$ cat src/rtl/issue_scoreboard.sv
// Decode-stage issue scoreboard: per-register readiness, RAW/WAW/write-port stall generation.
// Optional stall-cause performance counters are enabled with SB_PERF_CNT_EN.
module issue_scoreboard #(
  parameter int NUM_REGS = 32,
  parameter int ALU_LAT  = 1,
  parameter int MUL_LAT  = 5,
  parameter int LOAD_LAT = 2,
  parameter int CNT_W    = 3
) (
  input  logic                clk_i,
  input  logic                rsn_i,
  input  logic                dec_valid_i,
  input  logic [1:0]          dec_class_i,
  input  logic                dec_wr_en_i,
  input  logic [4:0]          dec_rd_addr_i,
  input  logic                dec_use_a_i,
  input  logic [4:0]          dec_read_addr_a_i,
  input  logic                dec_use_b_i,
  input  logic [4:0]          dec_read_addr_b_i,
  input  logic                cache_hit_i,
  input  logic [4:0]          cache_addr_i,
  input  logic                write_en_i,
  input  logic [4:0]          write_addr_i,
  output logic                stall_core_o,
  output logic [1:0]          stall_cause_o,
  output logic [NUM_REGS-1:0] ready_mask_o,
  output logic [31:0]         stall_cnt_raw_o,
  output logic [31:0]         stall_cnt_waw_o,
  output logic [31:0]         stall_cnt_port_o
);

  localparam int RES_W = MUL_LAT + 1;
  typedef logic [CNT_W-1:0] cnt_t;

  logic [NUM_REGS-1:0] busy_q, busy_d, is_load_q, is_load_d, done_q, done_d;
  cnt_t                cnt_q [NUM_REGS];
  cnt_t                cnt_d [NUM_REGS];
  logic [RES_W-1:0]    res_q, res_d, res_shift_s;
  logic [NUM_REGS-1:0] ready_s;
  cnt_t                new_lat_s;
  logic                writes_s, raw_s, waw_s, port_s, accept_s;

  function automatic cnt_t lat_of(input logic [1:0] cls);
    case (cls)
      2'd0:    lat_of = cnt_t'(ALU_LAT);
      2'd1:    lat_of = cnt_t'(MUL_LAT);
      2'd2:    lat_of = cnt_t'(LOAD_LAT);
      default: lat_of = {CNT_W{1'b0}};
    endcase
  endfunction

  always_comb begin
    for (int r = 0; r < NUM_REGS; r++) begin
      ready_s[r] = !busy_q[r] | ((cnt_q[r] == {CNT_W{1'b0}}) & (!is_load_q[r] | done_q[r]));
    end
    ready_s[0] = 1'b1;
  end

  // Class 3 has no writeback slot, so it neither tracks rd nor reserves the port.
  always_comb begin
    new_lat_s   = lat_of(dec_class_i);
    writes_s    = dec_wr_en_i & (dec_class_i != 2'd3);
    res_shift_s = res_q >> 1;
    raw_s = dec_valid_i &
            ((dec_use_a_i & (dec_read_addr_a_i != 5'd0) & !ready_s[dec_read_addr_a_i]) |
             (dec_use_b_i & (dec_read_addr_b_i != 5'd0) & !ready_s[dec_read_addr_b_i]));
    waw_s = dec_valid_i & writes_s & busy_q[dec_rd_addr_i] &
            ((is_load_q[dec_rd_addr_i] & !done_q[dec_rd_addr_i]) |
             (cnt_q[dec_rd_addr_i] > new_lat_s));
    port_s = dec_valid_i & writes_s & res_shift_s[new_lat_s];
  end

  always_comb begin
    stall_core_o = rsn_i & (raw_s | waw_s | port_s);
    if (!rsn_i) begin
      stall_cause_o = 2'd0;
    end else if (raw_s) begin
      stall_cause_o = 2'd1;
    end else if (waw_s) begin
      stall_cause_o = 2'd2;
    end else if (port_s) begin
      stall_cause_o = 2'd3;
    end else begin
      stall_cause_o = 2'd0;
    end
    ready_mask_o = ready_s | {NUM_REGS{!rsn_i}};
    accept_s     = dec_valid_i & !stall_core_o;
  end

  // A fresh entry is loaded already decremented so that an ALU result is bypassable next cycle.
  always_comb begin
    if (accept_s & writes_s) begin
      res_d = res_shift_s | (RES_W'(1) << new_lat_s);
    end else begin
      res_d = res_shift_s;
    end
    for (int r = 0; r < NUM_REGS; r++) begin
      busy_d[r]    = busy_q[r];
      is_load_d[r] = is_load_q[r];
      done_d[r]    = done_q[r];
      if (cnt_q[r] != {CNT_W{1'b0}}) begin
        cnt_d[r] = cnt_q[r] - cnt_t'(1);
      end else begin
        cnt_d[r] = cnt_q[r];
      end
      if (cache_hit_i & (cache_addr_i == 5'(r)) & busy_q[r] & is_load_q[r] &
          (cnt_q[r] == {CNT_W{1'b0}})) begin
        done_d[r] = 1'b1;
      end else begin
        done_d[r] = done_q[r];
      end
      if (accept_s & writes_s & (dec_rd_addr_i == 5'(r)) & (dec_rd_addr_i != 5'd0)) begin
        busy_d[r]    = 1'b1;
        cnt_d[r]     = new_lat_s - cnt_t'(1);
        is_load_d[r] = (dec_class_i == 2'd2);
        done_d[r]    = 1'b0;
      end else if (write_en_i & (write_addr_i == 5'(r))) begin
        busy_d[r] = 1'b0;
      end else begin
        busy_d[r] = busy_q[r];
      end
    end
  end

  always_ff @(posedge clk_i) begin
    if (!rsn_i) begin
      busy_q    <= {NUM_REGS{1'b0}};
      is_load_q <= {NUM_REGS{1'b0}};
      done_q    <= {NUM_REGS{1'b0}};
      res_q     <= {RES_W{1'b0}};
      for (int r = 0; r < NUM_REGS; r++) begin
        cnt_q[r] <= {CNT_W{1'b0}};
      end
    end else begin
      busy_q    <= busy_d;
      is_load_q <= is_load_d;
      done_q    <= done_d;
      res_q     <= res_d;
      for (int r = 0; r < NUM_REGS; r++) begin
        cnt_q[r] <= cnt_d[r];
      end
    end
  end

`ifdef SB_PERF_CNT_EN
  logic [31:0] cnt_raw_q, cnt_waw_q, cnt_port_q;

  always_ff @(posedge clk_i) begin
    if (!rsn_i) begin
      cnt_raw_q  <= 32'd0;
      cnt_waw_q  <= 32'd0;
      cnt_port_q <= 32'd0;
    end else if (stall_core_o) begin
      case (stall_cause_o)
        2'd1:    cnt_raw_q  <= cnt_raw_q + 32'd1;
        2'd2:    cnt_waw_q  <= cnt_waw_q + 32'd1;
        2'd3:    cnt_port_q <= cnt_port_q + 32'd1;
        default: cnt_raw_q  <= cnt_raw_q;
      endcase
    end else begin
      cnt_raw_q <= cnt_raw_q;
    end
  end

  assign stall_cnt_raw_o  = cnt_raw_q;
  assign stall_cnt_waw_o  = cnt_waw_q;
  assign stall_cnt_port_o = cnt_port_q;
`else
  assign stall_cnt_raw_o  = 32'd0;
  assign stall_cnt_waw_o  = 32'd0;
  assign stall_cnt_port_o = 32'd0;
`endif

endmodule
$ cat config.mk
export PLATFORM = asap7
export DESIGN_NAME = issue_scoreboard
export DESIGN_NICKNAME = d
export VERILOG_FILES = /design/src/rtl/issue_scoreboard.sv
export SDC_FILE = /design/constraint.sdc
export NUM_CORES = 1
export LEC_CHECK = 0
export BUFFER_PORTS_ARGS = -buffer_cell BUFx2_ASAP7_75t_R
export CORE_ASPECT_RATIO = 1.1
export CORE_MARGIN = 1.5
export CORE_UTILIZATION = 40
export CORNER = TC
export DETAILED_ROUTE_END_ITERATION = 8
export PLACE_DENSITY = 0.7
export REMOVE_ABC_BUFFERS = 1
export SLEW_MARGIN = 10
export SYNTH_ARGS = -nofsm -noshare
export SYNTH_HDL_FRONTEND = slang
export SYNTH_SLANG_ARGS = --single-unit
$ cat constraint.sdc
# times in ps, capacitances in fF
create_clock -name clk_i -period 670 [get_ports clk_i]
set_clock_uncertainty 10 [all_clocks]
set_input_delay 134 -clock clk_i [delete_from_list [all_inputs] [get_ports clk_i]]
set_output_delay 134 -clock clk_i [all_outputs]
set_load 2 [all_outputs]
---- Word-level counts from Yosys, hierarchy flattened ----
Memory sizes are Yosys's and may differ from the RTL's.
Index checks and enable logic that the tools add are counted.
operators by class
  bitwise gates (word level) .............. 370
  shift-type cells ........................ 1
  eq/ne operators ......................... 96
  magnitude comparators ................... 5
  reductions and logical operators ........ 203
  add/subtract/negate cells ............... 33
  muxes and demuxes ....................... 180
operators by type and width
  cell                 count
  $mux 3               96
  $and 1x1->1          269
  $eq 5x5->1 const B   48
  $eq 5x4->1 const B   24
  $sub 3x1->3 const B  33
  $or 1x1->1           98
  $logic_not 3->1      32
  $reduce_bool 3->1    32
  $mux 1               72
  $logic_not 1->1      67
  $reduce_bool 2->1    32
  $reduce_or 2->1      32
  $eq 5x3->1 const B   12
  $or 32x32->32        1
  $eq 5x2->1 const B   6
  $bmux 1 s5           5
  $lt 5x6->1 const B   3
  $eq 5x1->1 const B   3
  $logic_not 5->1      3
  $reduce_bool 5->1    3
  $pmux 3 s3           1
  $mux 2               4
  $or 5x6->6           1
  $shl 1x3->6 const A  1
  10 further kinds     10
storage, ports and cells
  word-level logic and storage cells ...... 987
  memories ................................ 1
  memory bits (writable) .................. 96
  flip-flop bits (word level) ............. 102
  output and inout port bits .............. 131
  input port bits ......................... 35
memories
  name   depth  width  read ports  clocked after Yosys merged registers in  wr ports  RTL line  text
  cnt_q  32     3      33          0                                        32        36        cnt_t cnt_q [NUM_REGS];

---- Depth between registers and ports, before layout ----
Gate-level depths: netlist of run 1.
  word-level depth ........................ 20
  gate-level depth with buffers ........... 15
  gate-level depth less buffers ........... 10

---- Worst setup path after synthesis of run 1 ----
OpenSTA, ideal clock, no wires.
  kind .................................... input to output
  start ................................... input port dec_rd_addr_i[0]
  end ..................................... output port stall_core_o
  data required time ...................... 526.0 ps
  buffers on the path ..................... 5
  setup slack ............................. 64.1 ps
  stages .................................. 12
  arrival ................................. 461.9 ps
  cell sequence ........................... BUFx2 -> BUFx2 -> OA211x2 -> OR3x1 -> AND3x1 -> OR4x1 -> OA211x2 -> AND4x2 -> AO211x2 -> BUFx6f -> BUFx12f -> BUFx6f
between the ends
  cells in the longest elaborated chain, start to end .. 9
  elaborated cells between the ends (all ways) .. 16
  those cells by class .................... order compare: 1; mux: 6; bitwise: 7; reduce/logical: 1; memory: 1
RTL lines
  what                                                                  RTL line  text
  start, declared                                                       15        input logic [4:0] dec_rd_addr_i,
  parallel branches: the longest is 5 deep, another holds $mem_v2 32x3  n/a
  $and 1x1->1 *                                                         67        waw_s = dec_valid_i & writes_s & busy_q[dec_rd_addr_i] &
  $or 1x1->1 * (2 in a row)                                             74        stall_core_o = rsn_i & (raw_s | waw_s | port_s);
  $and 1x1->1 *                                                         74
  end, declared                                                         24        output logic stall_core_o,
Mark *: on every way between the ends. The select of a mux whose other input is x is not followed.

---- Worst setup path after layout of run 1 ----
Ends and elaborated chain as after synthesis.

==> run summary, run 1 <==
Status: complete, no violations
Largest net degree at the start of global routing: 81
Remaining Overflow, GRT: 0
Fill cell count: 2,377
Clock Latency Late Sink: 84 ps
Max-cap violations: 0
DR vias/cell: 8.549
Post-DP HPWL: 4241 um
Gate Count Post-Synth: 1,724
Critical Path RT: 526 ps
Period utilisation layout: 96.08%
CTS tree: done
Final core utilization: 42.89%
P_leak: 198.6 nW
Area Overhead vs Synth: 5.648%
Worst setup SP type: primary input
Vias in the first global route: 14,218
Global-route wire length before repair: 8312 um
Post-CTS Repair Setup Buffers: 0
Post-synthesis adder-cell area fraction: 0%
DP Worst Slack: 55.92 ps
Max Slew Vio Count: 0
Syn avg cell area: 0.1141 um2
CP Data Arrival Time: 500 ps
Mapped Area: 196.7 um2
CTS Buf Count: 17
Residual DRC: 0
Flop-to-flop setup slack: 157 ps
Async set-or-reset flop fraction in the synthesized netlist: 0%
# diodes: 0
Crit Path Max Fanout: 44
Worst setup EP type: output port
Cell family with most CP delay: compound AO/OA/AOI/OAI gates
CTS sink cnt: 195
Synth Flop Type: DFFHQNx1
Largest family of logic cells by synthesized area: compound AO/OA/AOI/OAI gates
Via count: 16,372
Worst path max stage delay: 68 ps
Most frequent cells in the layout: INVx1, DFFHQNx1, NAND2x1
Reg clk slew, reported paths: 14 ps
CTS Hold Buffers Added: 0
XOR/XNOR Fraction of Synth Area: 0%
Yosys reg bits: 195
Hold Path Class: flip-flop to flip-flop
Crit-path slowest cell: OA211x2
Final hold violation count: 0
WP buf/inv: 4
Compound-Gate Fraction of Synth Area: 29.52%
Gr usage total: 10.45%
Worst slew pin tran: 161.9 ps
Synth warn: 1
Simple-Gate Fraction of Synth Area: 28.84%
Initial core utilization: 40.60%
Pwr Density: 4194 nW/um2
Final WS setup: 26.23 ps
Crit path cell chain: BUFx2 -> INVx1 -> BUFx10 -> OA211x2 -> OR3x1 -> OA211x2 -> AO22x1 -> AO211x2 -> AND4x2 -> AO211x2 -> BUFx2
Commonest non-fill, non-tap cell in the layout: INVx1
Minimum clock period: 643.8 ps
Unrepaired setup endpoints after global routing: no
WL final: 5772 um
Post-cts gate resize count: 0
Critical path type: primary input to output port
GP Congestion: 0.6048
Die X: 24.14 um
CTS Buffer Depth: 2
Chip Height: 26.26 um
DRT iter0 DRCs: 475
Core area: 484.6 um2
I/O pin count: 166
Relative slew slack: 49.42%
Share of layout cells above drive strength 1: 26.59%
Synth unique cells: 36
Register area share after synthesis: 28.91%
Site row count: 85
Initial DRT Pass Iterations: 4
Total Die Area: 634.0 um2
H-tree depth: 4
IO Port Bufs: 68
Nets: 1,767
Peak Freq: 1553 MHz
Peak supply drop: 0.002511 V
Final setup viols: 0
CTS root buffer: BUFx8
Post-route antenna net violation count: 0
DR WL/cell: 3.014 um
==> per-layer routing <==
| metal | wire length (um) | GRT usage [%] |
|---|---|---|
| M6 | 0 | 0 |
| M7 | 0 | 0 |
| M5 | 249 | 3.196 |
| M2 | 1959 | 23.29 |
| M4 | 782 | 3.319 |
| M3 | 2779 | 21.04 |
==> metrics by stage <==
stage	total power, mW	setup TNS (ps)	area [um2]	hold WS, ps	instances
finish	0.8716	0	207.8	40.04	1915
global placement	0.4632	0	198.4	39.74	1883
detailed placement	0.4636	0	198.4	39.71	1883
CTS	0.8688	0	207.8	40.41	1915
floorplan	0.4206	-32131	184.7	38.86	1614
global route	0.8834	0	207.8	42.05	1915
==> worst paths after layout <==
check | startpoint | end | cells after the start
worst max-delay path | dec_rd_addr_i[0] | stall_core_o | 11
worst min-delay path | res_q[4]$_SDFF_PN0_ | res_q[3]$_SDFF_PN0_ | 1
worst max register to register | cnt_q[19][0]$_SDFFE_PN0P_ | busy_q[29]$_SDFFE_PN0P_ | 12
worst min register to register | res_q[4]$_SDFF_PN0_ | res_q[3]$_SDFF_PN0_ | 1
==> synthesized netlist by cell type (2+ instances only) <==
cell type | count | area, um2
BUFx12f | 2 | 0.5249
OA211x2 | 138 | 16.10
AOI21x1 | 45 | 5.249
OR3x1 | 74 | 6.474
NAND2x1 | 153 | 13.38
AND2x2 | 19 | 1.662
OA22x2 | 2 | 0.2916
AND5x1 | 2 | 0.2333
BUFx4f | 3 | 0.3499
AO32x1 | 11 | 1.283
BUFx3 | 19 | 1.662
INVx1 | 201 | 8.792
NOR3x1 | 6 | 0.9623
BUFx6f | 6 | 0.8748
AO22x1 | 4 | 0.5249
OAI21x1 | 45 | 5.249
AO21x1 | 141 | 12.33
OR4x1 | 15 | 1.531
AO221x1 | 2 | 0.2916
OR2x2 | 45 | 3.937
AND3x1 | 148 | 12.95
NOR2x2 | 13 | 1.895
OA21x2 | 91 | 9.287
DFFHQNx1 | 195 | 56.86
NAND3x1 | 26 | 4.170
BUFx2 | 175 | 12.76
OR5x1 | 33 | 3.849
OA33x2 | 20 | 2.916
NOR2x1 | 52 | 4.549
AOI211x1 | 22 | 3.849
AND4x1 | 10 | 1.021
AO211x2 | 2 | 0.4666
==> cell families after synthesis <==
logic type	count (synthesis)
other	2
DFF	195
buffers and inverters	406
and+or+nand+nor	597
AOI/OAI and AO/OA	524
==> state kept, by name (all words and copies together) (netlist names) <==
name       cells
done_q        32
is_load_q     31
busy_q        31
res_q          5
cnt_q         96
==> cell type report <==
class	instances	area (um2)	area share, %
Clock buffer	23	7.611	3.662
Multi-Input combinational cell	1121	114.8	55.24
Timing Repair Buffer	99	8.675	4.174
Sequential cell	195	56.86	27.36
Clock inverter	9	1.852	0.8910
Tap cell	170	4.957	2.385
Tie cell	97	4.243	2.042
Inverter	201	8.821	4.244
==> power by group <==
group | internal (mW) | switching, mW | total, mW | leakage [nW]
sequential | 0.347 | 0.00134 | 0.348 | 42.6
clock | 0.255 | 0.162 | 0.417 | 13.4
combinational | 0.0336 | 0.0726 | 0.106 | 143
(Power assumes the default switching activity.)
==> run 2: changes to the inputs <==
--- a/config.mk
+++ b/config.mk
@@ -11,7 +11,8 @@
 export CORE_UTILIZATION = 40
 export CORNER = TC
 export DETAILED_ROUTE_END_ITERATION = 8
-export PLACE_DENSITY = 0.7
+export PLACE_DENSITY = 0.71
+export RECOVER_POWER = 50
 export REMOVE_ABC_BUFFERS = 1
 export SLEW_MARGIN = 10
 export SYNTH_ARGS = -nofsm -noshare
==> run summary, run 2 (same netlist as run 1, synthesis figures left out) <==
Status: complete, but fails checks
Violated checks: slew limit, setup timing
Core area: 484.6 um2
Period utilisation layout: 101.6%
Biggest regs: cnt_q (96), done_q (32)
Remaining Overflow, GRT: 0
Clock Latency Late Sink: 87 ps
I/O pin count: 166
Wire length on M4: 716 um
Final WS setup: -10.71 ps
Worst setup EP type: flip-flop
CTS Hold Buffers Added: 0
R2r worst-path depth: 12
Share of layout cells above drive strength 1: 25.82%
Hold Path Depth: 1
P_leak: 195.6 nW
Worst setup path endpoint: cnt_q[1][1]$_SDFFE_PN0P_
Crit Path Max Fanout: 102
Residual DRC: 0
Nets: 1,761
Pwr Density: 4100 nW/um2
Crit-path slowest cell: BUFx3
Max-cap violations: 0
Die X: 24.14 um
Unrepaired setup endpoints after global routing: no
Biggest register: cnt_q
RR Endpoint: cnt_q[1][1]$_SDFFE_PN0P_
H-tree depth: 4
Initial core utilization: 40.60%
Gr busiest metal: M2
CTS Buf Count: 17
Post-DP HPWL: 4216 um
Most frequent cells in the layout: INVx1, DFFHQNx1, NAND2x1
M4 usage: 3.229%
Global-route wire length before repair: 8290 um
WP buf/inv: 4
Hold Path Class: flip-flop to flip-flop
Final setup viols: 3
Max Slew Vio Count: 35
GR M2 Demand/Resource: 23.33%
Relative slew slack: -3.506%
Fill cell count: 2,379
WL M2: 1993 um
DR WL/cell: 3.001 um
Worst slew pin tran: 331.2 ps
Hold Worst Slack: 38.92 ps
Final hold violation count: 0
GP Congestion: 0.6161
Largest net degree at the start of global routing: 103
Worst path max stage delay: 96 ps
Cell family with most CP delay: buffers and inverters
Reg clk slew, reported paths: 15 ps
Commonest non-fill, non-tap cell in the layout: INVx1
CTS tree: done
Initial DRT Pass Iterations: 7
CP Data Arrival Time: 732 ps
Vias in the first global route: 14,158
Reg-to-Reg Start: cnt_q[10][1]$_SDFFE_PN0P_
Crit path cell chain: BUFx2 -> BUFx3 -> AND4x1 -> AO211x2 -> BUFx24 -> NOR2x1 -> BUFx3 -> NOR3x1
WL final: 5728 um
# diodes: 0
DR vias/cell: 8.523
Critical path depth in cells: 8
Total Die Area: 634.0 um2
CTS Buffer Depth: 2
Area Overhead vs Synth: 4.892%
Peak Freq: 1469 MHz
Flop-to-flop setup slack: 54 ps
CTS root buffer: BUFx8
Via count: 16,270
CP dominant cell by count: BUFx3
M3 wire length: 2768 um
DRT iter0 DRCs: 477
Critical path type: primary input to flip-flop
CP Launch Point: rsn_i
Total Power: 0.8460 mW
Peak supply drop: 0.002493 V
Max reg flops: 96
Post-route antenna net violation count: 0
Minimum clock period: 680.7 ps
Critical Path RT: 721 ps
Post-cts gate resize count: 0
CTS sink cnt: 195
IO Port Bufs: 68
Post-CTS Repair Setup Buffers: 0
Gr usage total: 10.44%
Worst setup SP type: primary input
M3 Usage GRT: 20.93%
Chip Height: 26.26 um
Site row count: 85
==> run 2: power breakdown <==
group          internal [mW]  switching (mW)  total, mW
clock network          0.227           0.167      0.394
logic                 0.0321          0.0708      0.103
registers              0.347         0.00138      0.348
==> run 2: cell type report <==
class / count / area [um2] / share of cell area, %
clock buffer: 20 / 6.619 / 3.208
clock inverter: 12 / 2.697 / 1.307
inverter: 201 / 8.821 / 4.275
multi-input combinational: 1121 / 114.3 / 55.41
sequential: 195 / 56.86 / 27.56
tap: 170 / 4.957 / 2.402
tie: 97 / 4.243 / 2.056
timing repair buffer: 93 / 7.815 / 3.787
==> run 2: worst register-to-register path: cells and delay by family, from the launching register on <==
| kind | cells | stage delay, ps |
|---|---|---|
| AOI/OAI and AO/OA | 5 | 148 |
| DFF | 1 | 77 |
| and+or+nand+nor | 5 | 291 |
| buffers and inverters | 2 | 71 |
==> run 2: worst min-delay path by stage <==
stage                              startpoint                  end  slack, ps
after floorplan           res_q[4]$_SDFF_PN0_  res_q[3]$_SDFF_PN0_         39
after global placement    res_q[4]$_SDFF_PN0_  res_q[3]$_SDFF_PN0_         39
after detailed placement  res_q[4]$_SDFF_PN0_  res_q[3]$_SDFF_PN0_         39
after CTS                 res_q[2]$_SDFF_PN0_  res_q[1]$_SDFF_PN0_         39
after global routing      res_q[4]$_SDFF_PN0_  res_q[3]$_SDFF_PN0_         40
final                     res_q[4]$_SDFF_PN0_  res_q[3]$_SDFF_PN0_         39
==> run 2: metal layers <==
| layer | vias up | share of wire [%] |
|---|---|---|
| M7 | - | 0.12 |
| M6 | 2 | 0 |
| M5 | 2 | 4.2 |
| M4 | 200 | 13 |
| M3 | 1416 | 48 |
| M2 | 8777 | 35 |
| M1 | 5873 | - |
==> run 2: stage by stage <==
step | util, % | setup TNS, ps | worst slack (ps) | instance area, um2 | instances
6_report | 42.58 | -27.39 | -10.71 | 206.3 | 1909
2_1_floorplan | - | -32131 | -212.1 | 184.7 | 1614
4_1_cts | 42.74 | 0 | 38.79 | 207.1 | 1909
3_3_place_gp | 40.81 | 0 | 36.42 | 197.8 | 1877
5_1_grt | 42.58 | 0 | 21.99 | 206.3 | 1909
3_5_place_dp | 40.81 | 0 | 38.11 | 197.8 | 1877
==> run 3: changes to the inputs <==
--- a/config.mk
+++ b/config.mk
@@ -5,13 +5,13 @@
 export SDC_FILE = /design/constraint.sdc
 export NUM_CORES = 1
 export LEC_CHECK = 0
+export ABC_AREA = 1
 export BUFFER_PORTS_ARGS = -buffer_cell BUFx2_ASAP7_75t_R
 export CORE_ASPECT_RATIO = 1.1
-export CORE_MARGIN = 1.5
 export CORE_UTILIZATION = 40
 export CORNER = TC
 export DETAILED_ROUTE_END_ITERATION = 8
-export PLACE_DENSITY = 0.71
+export PLACE_DENSITY = 0.7
 export RECOVER_POWER = 50
 export REMOVE_ABC_BUFFERS = 1
 export SLEW_MARGIN = 10
==> run summary, run 3 <==
Vias in the first global route: 16,125
Critical Path RT: 526 ps
Cell Count, Final, Fillers Out: 2,259
WL M2: 2355 um
Peak Freq: 1537 MHz
Core area: 590.7 um2
IO Port Bufs: 68
Cells after DPL: 2,227
Yosys top cell by area: DFFHQNx1
Largest net degree at the start of global routing: 62
Syn avg cell area: 0.1175 um2
DRT iter0 DRCs: 371
Commonest non-fill, non-tap cell in the layout: NOR2x1
Crit Path Max Fanout: 17
Die X: 25.31 um
Final setup viols: 0
Synth Flop Type: DFFHQNx1
R2r worst-path depth: 16
Gate Count Post-Synth: 2,034
# diodes: 0
Initial core utilization: 40.47%
Top-count cell post-synth: NOR2x1
Placed Area: 240.8 um2
Critical path type: primary input to output port
P_leak: 205.2 nW
Worst setup SP type: primary input
Residual DRC: 0
Global-route wire length before repair: 9892 um
Max Slew Vio Count: 100
H-tree depth: 4
CTS root buffer: BUFx8
Chip Height: 27.64 um
Mapped Area: 239.0 um2
DR vias/cell: 8.085
Status: complete, but fails checks
Peak supply drop: 0.002479 V
Post-synth top cells: NOR2x1, INVx1, DFFHQNx1
CP Data Arrival Time: 507 ps
Async set-or-reset flop fraction in the synthesized netlist: 0%
CTS Hold Buffers Added: 0
Synth warn: 1
Nets: 2,093
Post-DP HPWL: 5342 um
Violated checks: slew limit
Share of layout cells above drive strength 1: 17.29%
Synth unique cells: 42
Final hold violation count: 0
Hold Path Depth: 1
CTS sink cnt: 195
Unrepaired setup endpoints after global routing: no
Via count: 18,265
CTS tree: done
Setup TNS Final: 0 ps
Max-cap violations: 0
Biggest regs: cnt_q (96), done_q (32)
CTS Buf Count: 17
Initial DRT Pass Iterations: 4
Worst slew pin tran: 372.4 ps
Biggest register: cnt_q
Post-cts gate resize count: 0
Synth top area share: 23.79%
Most frequent cells in the layout: NOR2x1, INVx1, DFFHQNx1
Minimum clock period: 650.8 ps
Post-CTS Repair Setup Buffers: 0
Relative slew slack: -16.37%
M3 wire length: 3407 um
Hold Path Class: flip-flop to flip-flop
Max reg flops: 96
Clock Latency Late Sink: 91 ps
I/O pin count: 166
Top cells by area, synth: DFFHQNx1, NOR2x1, AOI21x1
Total Die Area: 699.4 um2
Yosys reg bits: 195
Area Overhead vs Synth: 2.769%
Pwr Density: 6184 nW/um2
Worst setup EP type: output port
DR WL/cell: 3.057 um
Gr usage total: 11.74%
Post-route antenna net violation count: 0
GP Congestion: 0.6661
Period utilisation layout: 97.13%
Reg clk slew, reported paths: 15 ps
Design Area, Final: 245.6 um2
Remaining Overflow, GRT: 0
Site row count: 94
Wire length on M4: 853 um
Register area share after synthesis: 23.79%
CTS Buffer Depth: 2
WL final: 6905 um
-- run 3: metrics by stage --
| stage | worst slack, ps | util [%] | total power [mW] | hold WS, ps |
|---|---|---|---|---|
| finish | 19.22 | 41.59 | 1.519 | 31.62 |
| floorplan | -444.0 | - | 1.057 | 38.86 |
| CTS | 29.40 | 42.13 | 1.517 | 32.08 |
| global placement | 27.23 | 40.76 | 1.147 | 39.43 |
| detailed placement | 13.13 | 40.76 | 1.153 | 39.21 |
| global route | 8.233 | 41.59 | 1.557 | 33.09 |
-- run 3: worst max-delay path: stages --
cell	delay, ps
BUFx2	19
BUFx3	38
NAND2x1	31
BUFx6f	31
OAI21x1	15
INVx1	15
NAND3x1	13
NAND2x1	22
INVx1	15
NAND2x1	21
OAI21x1	15
NAND2x1	18
AOI21x1	17
NAND2x1	14
AO21x1	25
AND2x2	24
BUFx2	23
-- run 3: layout make-up --
| class | count | area, um2 |
|---|---|---|
| Clock inverter | 10 | 1.618 |
| Timing Repair Buffer | 110 | 9.200 |
| Inverter | 267 | 12.60 |
| Multi-Input combinational cell | 1370 | 149.2 |
| Fill cell | 2927 | 345.1 |
| Tie cell | 97 | 4.243 |
| Tap cell | 188 | 5.482 |
| Clock buffer | 22 | 6.488 |
| Sequential cell | 195 | 56.86 |
-- run 3: report_power, final --
group / switching, mW / leakage (nW) / internal, mW
registers: 0.0794 / 43.2 / 0.448
clock network: 0.156 / 11.4 / 0.215
logic: 0.362 / 151 / 0.259
total: 0.597 / 205 / 0.921
-- run 3: logic make-up (layout without fill, tap and decap cells) --
kind of cell	after synthesis	in the layout	share of synthesized area, %
buffers and inverters	467	409	12.57
other	2	97	0.03660
AND/OR/NAND/NOR	753	753	31.51
AO/OA/AOI/OAI	554	554	27.87
flip-flops	195	195	23.79
XOR/XNOR	63	63	4.227
-- run 3: metal layers --
layer | up-vias | track usage, % | part of all wire (%)
M6 | 4 | 0.01773 | 0.014
M7 | - | 0.2311 | 0.23
M5 | 4 | 3.487 | 3.9
M1 | 6576 | - | -
M3 | 1436 | 24.17 | 49
M4 | 218 | 3.320 | 12
M2 | 10027 | 25.95 | 34
-- run 3: final timing paths --
check                        endpoint                 startpoint  slack [ps]
max reg2reg  cnt_q[3][0]$_SDFFE_PN0P_  cnt_q[16][0]$_SDFFE_PN0P_         134
max                  stall_cause_o[0]           dec_rd_addr_i[1]          19
min reg2reg       res_q[3]$_SDFF_PN0_        res_q[4]$_SDFF_PN0_          32
min               res_q[3]$_SDFF_PN0_        res_q[4]$_SDFF_PN0_          32
